===== src/rtl/muldiv_pkg.sv =====
// Shared encodings for the iterative HI/LO multiply/divide unit.
// Op codes follow the EX-stage encoding; states drive the sequencer in muldiv_ctrl.
package muldiv_pkg;

  localparam int unsigned DefaultWidth = 32;
  localparam int unsigned CntWidth     = 6;

  typedef enum logic [1:0] {
    OpMult  = 2'd0,
    OpMultu = 2'd1,
    OpDiv   = 2'd2,
    OpDivu  = 2'd3
  } muldiv_op_e;

  typedef enum logic [1:0] {
    StIdle = 2'd0,
    StRun  = 2'd1,
    StFix  = 2'd2
  } muldiv_state_e;

  function automatic logic op_is_signed(input muldiv_op_e op);
    return (op == OpMult) || (op == OpDiv);
  endfunction

  function automatic logic op_is_div(input muldiv_op_e op);
    return (op == OpDiv) || (op == OpDivu);
  endfunction

endpackage


===== src/rtl/muldiv_step.sv =====
// One-bit-per-cycle datapath: unsigned shift-add multiply or restoring divide.
// Operates on magnitudes only; sign handling lives in muldiv_ctrl.
module muldiv_step
  import muldiv_pkg::*;
#(
  parameter int unsigned WIDTH = DefaultWidth
) (
  input  logic             clk_i,
  input  logic             rst_ni,
  input  logic             load_i,
  input  logic             step_i,
  input  logic             is_div_i,
  input  logic [WIDTH-1:0] a_i,
  input  logic [WIDTH-1:0] b_i,
  output logic [WIDTH-1:0] upper_o,
  output logic [WIDTH-1:0] lower_o
);

  logic [WIDTH-1:0] upper_q, upper_d;
  logic [WIDTH-1:0] lower_q, lower_d;
  logic [WIDTH-1:0] operand_q, operand_d;
  logic [WIDTH:0]   sum;
  logic [WIDTH:0]   shifted;
  logic [WIDTH:0]   diff;

  always_comb begin
    upper_d   = upper_q;
    lower_d   = lower_q;
    operand_d = operand_q;
    sum       = {1'b0, upper_q} + (lower_q[0] ? {1'b0, operand_q} : '0);
    shifted   = {upper_q, lower_q[WIDTH-1]};
    diff      = shifted - {1'b0, operand_q};

    if (load_i) begin
      upper_d   = '0;
      lower_d   = a_i;
      operand_d = b_i;
    end else if (step_i) begin
      if (is_div_i) begin
        // Borrow out of the trial subtraction means restore the shifted remainder.
        upper_d = diff[WIDTH] ? shifted[WIDTH-1:0] : diff[WIDTH-1:0];
        lower_d = {lower_q[WIDTH-2:0], ~diff[WIDTH]};
      end else begin
        upper_d = sum[WIDTH:1];
        lower_d = {sum[0], lower_q[WIDTH-1:1]};
      end
    end
  end

  always_ff @(posedge clk_i or negedge rst_ni) begin
    if (!rst_ni) begin
      upper_q   <= '0;
      lower_q   <= '0;
      operand_q <= '0;
    end else begin
      upper_q   <= upper_d;
      lower_q   <= lower_d;
      operand_q <= operand_d;
    end
  end

  assign upper_o = upper_q;
  assign lower_o = lower_q;

endmodule


===== src/rtl/muldiv_ctrl.sv =====
// HI/LO multiply/divide controller: IDLE/RUN/FIX sequencer, sign handling and
// the architectural HI/LO registers, with an EX-stage stall interface.
module muldiv_ctrl
  import muldiv_pkg::*;
#(
  parameter int unsigned WIDTH = DefaultWidth
) (
  input  logic             clk,
  input  logic             rst,
  input  logic             start,
  input  logic [1:0]       op,
  input  logic [WIDTH-1:0] rs_data,
  input  logic [WIDTH-1:0] rt_data,
  input  logic             hilo_rd,
  input  logic [1:0]       hilo_we,
  output logic             stall_EX,
  output logic             busy,
  output logic             done,
  output logic             div_zero,
  output logic [WIDTH-1:0] hi,
  output logic [WIDTH-1:0] lo
);

  localparam logic [CntWidth-1:0] LastCnt = CntWidth'(WIDTH - 1);

  muldiv_state_e       state_q, state_d;
  muldiv_op_e          op_q, op_d;
  muldiv_op_e          op_in;
  logic [CntWidth-1:0] cnt_q, cnt_d;
  logic                neg_res_q, neg_res_d;
  logic                neg_rem_q, neg_rem_d;
  logic                dz_q, dz_d;
  logic [WIDTH-1:0]    hi_q, hi_d;
  logic [WIDTH-1:0]    lo_q, lo_d;
  logic                done_q, done_d;
  logic                div_zero_q, div_zero_d;

  logic                load;
  logic                step_en;
  logic                a_neg, b_neg;
  logic [WIDTH-1:0]    a_load, b_load;
  logic [WIDTH-1:0]    upper, lower;
  logic [2*WIDTH-1:0]  prod, prod_fix;
  logic [WIDTH-1:0]    quot_fix, rem_fix;

  assign op_in   = muldiv_op_e'(op);
  assign a_neg   = op_is_signed(op_in) & rs_data[WIDTH-1];
  assign b_neg   = op_is_signed(op_in) & rt_data[WIDTH-1];
  assign a_load  = a_neg ? -rs_data : rs_data;
  assign b_load  = b_neg ? -rt_data : rt_data;
  assign load    = (state_q == StIdle) & start;
  assign step_en = (state_q == StRun);

  muldiv_step #(
    .WIDTH(WIDTH)
  ) u_step (
    .clk_i   (clk),
    .rst_ni  (rst),
    .load_i  (load),
    .step_i  (step_en),
    .is_div_i(op_is_div(op_q)),
    .a_i     (a_load),
    .b_i     (b_load),
    .upper_o (upper),
    .lower_o (lower)
  );

  // Divide-by-zero leaves |dividend| in the remainder, so restoring its sign
  // reproduces rs_data exactly; the quotient is forced to all ones.
  assign prod     = {upper, lower};
  assign prod_fix = neg_res_q ? -prod : prod;
  assign quot_fix = dz_q ? '1 : (neg_res_q ? -lower : lower);
  assign rem_fix  = neg_rem_q ? -upper : upper;

  always_comb begin
    state_d    = state_q;
    op_d       = op_q;
    cnt_d      = cnt_q;
    neg_res_d  = neg_res_q;
    neg_rem_d  = neg_rem_q;
    dz_d       = dz_q;
    hi_d       = hi_q;
    lo_d       = lo_q;
    done_d     = 1'b0;
    div_zero_d = 1'b0;

    case (state_q)
      StIdle: begin
        if (hilo_we[1]) hi_d = rs_data;
        if (hilo_we[0]) lo_d = rs_data;
        if (start) begin
          state_d   = StRun;
          op_d      = op_in;
          cnt_d     = '0;
          neg_res_d = a_neg ^ b_neg;
          neg_rem_d = a_neg;
          dz_d      = op_is_div(op_in) & (rt_data == '0);
        end
      end
      StRun: begin
        cnt_d = cnt_q + CntWidth'(1);
        if (cnt_q == LastCnt) state_d = StFix;
      end
      StFix: begin
        if (op_is_div(op_q)) begin
          hi_d = rem_fix;
          lo_d = quot_fix;
        end else begin
          hi_d = prod_fix[2*WIDTH-1:WIDTH];
          lo_d = prod_fix[WIDTH-1:0];
        end
        done_d     = 1'b1;
        div_zero_d = dz_q;
        state_d    = StIdle;
      end
      default: state_d = StIdle;
    endcase
  end

  always_ff @(posedge clk or negedge rst) begin
    if (!rst) begin
      state_q    <= StIdle;
      op_q       <= OpMult;
      cnt_q      <= '0;
      neg_res_q  <= 1'b0;
      neg_rem_q  <= 1'b0;
      dz_q       <= 1'b0;
      hi_q       <= '0;
      lo_q       <= '0;
      done_q     <= 1'b0;
      div_zero_q <= 1'b0;
    end else begin
      state_q    <= state_d;
      op_q       <= op_d;
      cnt_q      <= cnt_d;
      neg_res_q  <= neg_res_d;
      neg_rem_q  <= neg_rem_d;
      dz_q       <= dz_d;
      hi_q       <= hi_d;
      lo_q       <= lo_d;
      done_q     <= done_d;
      div_zero_q <= div_zero_d;
    end
  end

  assign busy     = (state_q != StIdle);
  assign stall_EX = busy & (start | hilo_rd | (hilo_we != 2'b00));
  assign done     = done_q;
  assign div_zero = div_zero_q;
  assign hi       = hi_q;
  assign lo       = lo_q;

endmodule


===== config.mk =====
export PLATFORM = asap7
export DESIGN_NAME = muldiv_ctrl
export DESIGN_NICKNAME = d
export VERILOG_FILES = /design/src/rtl/muldiv_pkg.sv /design/src/rtl/muldiv_step.sv /design/src/rtl/muldiv_ctrl.sv
export SDC_FILE = /design/constraint.sdc
export NUM_CORES = 1
export LEC_CHECK = 0
export BUFFER_PORTS_ARGS = -buffer_cell BUFx4_ASAP7_75t_R
export CORE_AREA = 1 1 37.3 19.4
export CORNER = BC
export DETAILED_ROUTE_END_ITERATION = 10
export DIE_AREA = 0 0 38.3 20.4
export MAX_ROUTING_LAYER = M5
export PLACE_DENSITY = 0.59
export SLEW_MARGIN = 20
export SYNTH_ARGS = -nofsm -noshare
export SYNTH_HDL_FRONTEND = slang
export SYNTH_SLANG_ARGS = --single-unit

===== constraint.sdc =====
# times in ps, capacitances in fF
create_clock -name clk -period 400 [get_ports clk]
set_input_delay 100 -clock clk [delete_from_list [all_inputs] [get_ports clk]]
set_output_delay 100 -clock clk [all_outputs]
set_load 1 [all_outputs]

==> results of run 1 <==
==> final timing paths <==
check | end | slack [ps] | cells past startpoint
max | dz_q | 23 | 10
min | cnt_q[5] | 40 | 1
max reg2reg | hi[26] | 24 | 10
min reg2reg | cnt_q[5] | 40 | 1
min in group asynchronous | u_step.operand_q[10] | 50 | 1
max in group asynchronous | lo[20] | 256 | 2
==> cell usage in the layout (no fill, tap or decap), drive strengths merged, types with 12 or more instances in the layout <==
master       n
OR4         13
AND3        85
AO32        35
NAND2       99
MAJ         34
OA222       17
AND4        37
OAI21       37
DFFASRHQN  174
BUF        276
AO222       56
OA31        12
INV        162
OA21       138
TIEHI      174
AO221       32
OA22        18
NOR3        12
AO21       191
OR2         74
XNOR2      191
AND2       161
OA211       49
OR3         58
NOR2        74
XOR2        69
AND5        12
AOI21       29
==> state kept, by name (all words and copies together) (netlist names) <==
| register | cells |
|---|---|
| hi | 32 |
| lo | 32 |
| u_step.lower_o | 32 |
| u_step.operand_q | 32 |
| u_step.upper_o | 32 |
| cnt_q | 6 |
| state_q | 2 |
| div_zero | 1 |
| done | 1 |
| dz_q | 1 |
| neg_rem_q | 1 |
| neg_res_q | 1 |
| op_q | 1 |
==> routing by layer <==
layer	wire [µm]	share of wire, %	global-route usage [%]	vias to the layer above
M7	0	0	-	-
M6	0	0	-	0
M5	175	2.2	1.923	0
M4	788	10	2.535	183
M3	3644	47	23.30	1407
M2	3210	41	29.96	12470
M1	-	-	-	7804
==> logic make-up (layout without fill, tap and decap cells) <==
group / after synthesis / count (layout) / synth area share (%)
buf+inv: 322 / 442 / 7.111
compound gates: 650 / 650 / 28.84
simple gates: 640 / 640 / 21.92
xor+xnor: 260 / 260 / 15.61
other cells: 1 / 174 / 0.01637
fa+ha+maj: 36 / 36 / 1.823
flops: 174 / 174 / 24.69
==> report_power, final <==
group | switching (mW) | internal [mW] | leakage (nW)
registers | 0.418 | 1.13 | 20.3
clock network | 0.333 | 0.421 | 6.56
logic | 3.06 | 3.90 | 161
==> cell type report <==
class	count	area share, %
clock buffers	19	1.851
clock inverters	12	0.6946
inverters	154	2.244
multi-input cells	1586	60.69
flip-flops and latches	174	21.97
well taps	168	1.632
tie cells	174	2.535
repair buffers	257	8.379
==> per-stage QoR <==
stage	hold WS [ps]	std cells
after global routing	41.97	2544
after detailed placement	40.13	2513
after CTS	40.35	2544
after floorplan	38.62	2256
final	40.40	2544
after global placement	40.45	2513
==> worst reg2reg max path, delay by kind of cell, from the launching register on <==
family	cells	stage delay [ps]
AO/OA/AOI/OAI	3	67
AND/OR/NAND/NOR	6	212
flip-flops	1	62
XOR/XNOR	1	25
==> results by group, run 1 <==
Synthesis
  – Post-Syn Area per Cell: 0.1283 µm²
  – Leading area contributor after synthesis: DFFASRHQNx1
  – Seq cells post-synth: 174
  – Top_reg_cell synth: DFFASRHQNx1
  – Synth Instances: roughly 2.1k
  – Top cell type's share of synthesized area: between 20% and 30%
  – Yosys cell types: 40
  – Synthesized cell area: 267.2 µm²
  – Yosys warning count: 1
  – Synth cell count leaders: AO21x1 (191), XNOR2x2 (191), DFFASRHQNx1 (174), BUFx2 (167), AND2x2 (161)
  – Register area share after synthesis: 24.69%
  – FFs w/ async S/R, synth: 100.0%
  – Top cells by area, synth: DFFASRHQNx1 (25%), XNOR2x2 (11%), AO21x1 (6.3%)

Drt
  – Post-DRT Antenna Nets: 0
  – Final wirelength: 7.819 mm
  – DR pass1 iterations: 5
  – Avg Vias per Cell: ~8.6
  – Via count: 21.87k
  – Drt wl/cell: 3.074 µm
  – First DRT Iteration DRCs: 549
  – Drt drc: 0

Setup path
  – Worst path slowest cell: OR5x1
  – CP max stage delay: 48 ps
  – CP most frequent cell: OR5x1
  – Kind of cell adding the most delay to the critical path: simple AND/OR/NAND/NOR gates
  – CP startpoint kind: input pin
  – Crit. Startpoint: rt_data[4]
  – WP data required: 442 ps
  – Worst Setup End Kind: flip-flop
  – CP Cell Sequence: BUFx4 -> OR5x1 -> OR5x1 -> OR5x1 -> OR3x1 -> OR4x1 -> OR5x1 -> OR3x1 -> OR5x1 -> OAI21x1
  – Crit path max fanout: 4
  – Worst Path Buf+Inv: 1
  – Kind of critical path: in2reg
  – R2r startpoint: u_step.lower_o[0]
  – Crit path arrival time: around 420 ps

STA
  – Final Hold Vio Count: 0
  – RSZ-0062 raised after global routing: no
  – Setup_tns: 0 ps
  – Max Fclk: around 2600 MHz
  – Max transition margin: roughly 36%
  – Final Skew: 8.574 ps
  – Final setup violation count: 0
  – Slew @ Worst Pin: 203.5 ps
  – Final period utilization: 94.34%
  – Min Tclk post-route: approximately 380 ps
  – Pins Over Slew Limit: 0
  – Final Worst Setup Slack: 22.63 ps

Place
  – DP Wirelength: slightly below 6 mm
  – DP Area: 292.5 µm²
  – GP Congestion: 0.6641
  – Pre-CTS setup slack: -32.03 ps
  – Port buffer count: ~140

Clocking
  – Post-cts gate resize count: 0
  – CTS tree: built
  – H-tree levels: 4
  – CTS Sinks: 174
  – Post-CTS Setup Bufs: 0
  – CTS root buffer: BUFx8
  – Number of buffers created by CTS: 17
  – CTS Buffer Depth: 2
  – Clock-pin slew of the registers on the worst-case setup and hold paths: 13 ps
  – Clock latency on the worst-skew pair: 65 ps
  – CTS Hold Buffers Added: 0

Layout
  – Nets: 2438
  – Design Area, Final: 300.2 µm²
  – Core Util, Final: 45.79%
  – N_diodes: 0
  – Ratio of cells with drive above 1 in the final layout: 46.97%
  – Multi-input gate area: about 180 µm²
  – Synth-to-Final Area Change: 12.35%
  – Filler instances: ~3.5k
  – Reg area: 65.96 µm²

Global route
  – Vias in the first global route: between 15k and 20k
  – Gr usage total: 15.45%
  – First-pass GRT wire length: 11.41 mm
  – Largest net degree at the start of global routing: 66
  – Remaining global-route overflow: 0

Die
  – Total core area: 655.5 µm²
  – Die X: approximately 38 µm
  – Die H: 20.40 µm
  – DIE AREA: a little under 800 µm²
  – Initial Utilization: 40.76%
  – # rows: 67
  – Io pins: 140

Power
  – Worst vdd ir: 9.348 mV
  – Pwr Total: just over 9 mW
  – Lkg Pwr: 187.9 nW
  – Power density cells: 30850 mW/mm²

Worst hold path
  – Min-Delay Startpoint: cnt_q[5]
  – Worst hold path type: reg2reg

Flow run
  – Max-cap viol count: 0

Status
  – Run status: completed
No activity file was read; power rests on OpenSTA's default activity.
==> run 2: changes to the inputs <==
--- a/config.mk
+++ b/config.mk
@@ -5,13 +5,15 @@
 export SDC_FILE = /design/constraint.sdc
 export NUM_CORES = 1
 export LEC_CHECK = 0
+export ABC_AREA = 1
 export BUFFER_PORTS_ARGS = -buffer_cell BUFx4_ASAP7_75t_R
-export CORE_AREA = 1 1 37.3 19.4
+export CORE_AREA = 1 1 40.5 21
 export CORNER = BC
+export CTS_CLUSTER_DIAMETER = 8
 export DETAILED_ROUTE_END_ITERATION = 10
-export DIE_AREA = 0 0 38.3 20.4
+export DIE_AREA = 0 0 41.5 22
 export MAX_ROUTING_LAYER = M5
-export PLACE_DENSITY = 0.59
+export PLACE_DENSITY = 0.58
 export SLEW_MARGIN = 20
 export SYNTH_ARGS = -nofsm -noshare
 export SYNTH_HDL_FRONTEND = slang
==> results by group, run 2 <==
Status
  – Run status: completed

Clocking
  – CTS Buffer Depth: 2
  – Post-CTS Setup Bufs: 0
  – CTS Hold Buffers Added: 0
  – Clock latency on the worst-skew pair: 73 ps
  – Number of buffers created by CTS: 17
  – CTS tree: built
  – Post-cts gate resize count: 0
  – CTS Sinks: around 170
  – H-tree levels: 4
  – CTS root buffer: BUFx8
  – Clock-pin slew of the registers on the worst-case setup and hold paths: 16 ps

Die
  – # rows: 73
  – Die X: 41.50 µm
  – Initial Utilization: 40.70%
  – Die H: 22 µm
  – Total core area: 778.0 µm²
  – Io pins: 140
  – DIE AREA: 913.0 µm²

Power
  – Clock Power Share: 7.2%
  – Pwr Total: 10.68 mW
  – Comb power frac: 76.3%
  – Lkg Pwr: 191.9 nW
  – Power density cells: a little over 30000 mW/mm²
  – Net Switching: 5.686 mW
  – Net Sw Frac: 53.25%
  – Worst vdd ir: between 9 and 10 mV
  – Sequential fraction of design power: 16.5%
  – P_int: 4.991 mW

Layout
  – Filler instances: 4284
  – Synth-to-Final Area Change: 8.798%
  – Most common cell after layout, fill and taps aside: INVx1
  – Commonest cells after routing, fill and taps aside: INVx1 (395), NAND2x1 (378), NOR2x1 (323), OAI21x1 (247), AO21x1 (246)
  – Reg area: 65.96 µm²
  – Nets: 3101
  – Multi-input gate area: between 200 and 250 µm²
  – Ratio of cells with drive above 1 in the final layout: 20.80%
  – N_diodes: 0

STA
  – Final period utilization: around nine tenths
  – Max Fclk: 2798 MHz
  – RSZ-0062 raised after global routing: no
  – Min Tclk post-route: 357.3 ps
  – Setup_tns: 0 ps
  – Final setup violation count: 0
  – Pins Over Slew Limit: 0
  – Final Skew: 16.18 ps
  – Slew @ Worst Pin: approximately 240 ps
  – Max transition margin: 25.18%
  – Final Hold Vio Count: 0

Global route
  – Largest net degree at the start of global routing: 73
  – First-pass GRT wire length: 13.49 mm
  – Gr usage total: 15.92%
  – Vias in the first global route: roughly 22k
  – Remaining global-route overflow: 0

Synthesis
  – Synth cell count leaders: INVx1 (396), NAND2x1 (378), NOR2x1 (324), OAI21x1 (247), AO21x1 (246)
  – Synthesized cell area: between 300 and 400 µm²
  – Most common cell in the synthesized netlist: INVx1
  – Synth Instances: 2793
  – Yosys cell types: 43
  – Top cells by area, synth: DFFASRHQNx1 (21%), NAND2x1 (10%), OAI21x1 (9.1%)
  – Leading area contributor after synthesis: DFFASRHQNx1
  – Top_reg_cell synth: DFFASRHQNx1
  – Yosys warning count: 1
  – Top cell type's share of synthesized area: a little over a fifth
  – FFs w/ async S/R, synth: 100.0%
  – Post-Syn Area per Cell: 0.1134 µm²
  – Register area share after synthesis: between 20% and 30%
  – Seq cells post-synth: 174

Flow run
  – Max-cap viol count: 0

Setup path
  – CP startpoint kind: flip-flop
  – R2R Setup Slk: 43 ps
  – WP data required: 444 ps
  – R2r worst-path depth: 12
  – Reg2reg end: u_step.upper_o[29]
  – R2r startpoint: u_step.upper_o[9]
  – Crit path max fanout: 24
  – Kind of critical path: reg2reg
  – Worst Setup End Kind: flip-flop
  – Crit path arrival time: around 400 ps

Drt
  – First DRT Iteration DRCs: 506
  – Drt wl/cell: between 2 and 3 µm
  – Drt drc: 0
  – Avg Vias per Cell: 7.871
  – Via count: 25.36k
  – DR pass1 iterations: 6
  – Post-DRT Antenna Nets: 0
  – Final wirelength: just over 9 mm

Worst hold path
  – Worst hold path type: in2async

Place
  – Port buffer count: between 100 and 150
  – GP Congestion: between 0.6 and 0.7
  – DP Wirelength: between 7 and 8 mm
## run 2: changes by cell type in the layout (fill, tap and decap cells not counted), sizes merged, moves of 166 or more
cell	previous run	this run
NOR2	74	337
INV	162	417
XNOR2	191	25
NAND2	99	389
OAI21	37	247
AOI21	29	198
## run 2: area by class of cell
class                      count  area share (%)
clock buffer                  18           1.608
multi-input combinational   2050           63.67
inverter                     411           5.285
clock inverter                13          0.8125
sequential                   174           19.14
tap                          183           1.549
tie                          174           2.209
timing repair buffer         199           5.725
## run 2: cells by family (layout without fill, tap and decap cells)
kind of cell,after synthesis,count (layout),share of synthesized area (%)
fa+ha+maj,3,3,0.1703
other cells,1,174,0.01381
buf+inv,568,641,9.912
xor+xnor,168,168,8.526
compound gates,882,882,31.24
flops,174,174,20.83
simple gates,997,997,29.31
## run 2: worst max-delay path, cell delays in order, from the launching register on
cell and delay (ps):
DFFASRHQNx1 80, INVx2 34, NAND2x1 18, AOI21x1 13
AOI21x1 16, OAI21x1 13, OAI21x1 23, NAND3x1 15
NAND2x2 48, NAND2x1 14, AOI21x1 13, OAI21x1 11
NAND2x1 9
## run 2: how the worst max path moves through the flow
stage / startpoint / endpoint / cells past startpoint
floorplan: u_step.lower_o[0] / u_step.upper_o[17] / 15
detailed placement: rt_data[0] / u_step.operand_q[27] / 11
finish: u_step.upper_o[9] / u_step.upper_o[29] / 12
global route: u_step.lower_o[0] / u_step.upper_o[28] / 16
CTS: u_step.upper_o[17] / u_step.upper_o[23] / 12
global placement: rt_data[0] / u_step.operand_q[27] / 11
## run 2: power by group through the flow
stage | registers (mW) | logic (mW) | clock network (mW)
2_1_floorplan | 1.40 | 7.33 | 0
3_3_place_gp | 1.76 | 8.04 | 0
3_5_place_dp | 1.77 | 8.06 | 0
4_1_cts | 1.75 | 8.09 | 0.780
5_1_grt | 1.78 | 8.45 | 0.802
6_report | 1.76 | 8.15 | 0.768
## run 2: stage by stage
stage               setup WS, ps  util [%]  cell area (µm²)  std cells  hold WS (ps)
detailed placement         51.03     43.21            336.2       3191         41.54
CTS                        38.50     44.29            344.6       3222         28.46
finish                     42.66     44.29            344.6       3222         41.11
floorplan                  79.03         -            324.3       2966         39.83
global placement           56.60     43.21            336.2       3191         41.49
global route               32.49     44.29            344.6       3222         35.30
## run 2: metal layers
metal  GRT usage [%]  wire length, µm  vias to the layer above
M7                 -                0                        -
M6                 -                0                        0
M5             2.098              192                        0
M4             2.434              800                      189
M3             25.53             4677                     1412
M2             29.19             3646                    14380
M1                 -                -                     9378
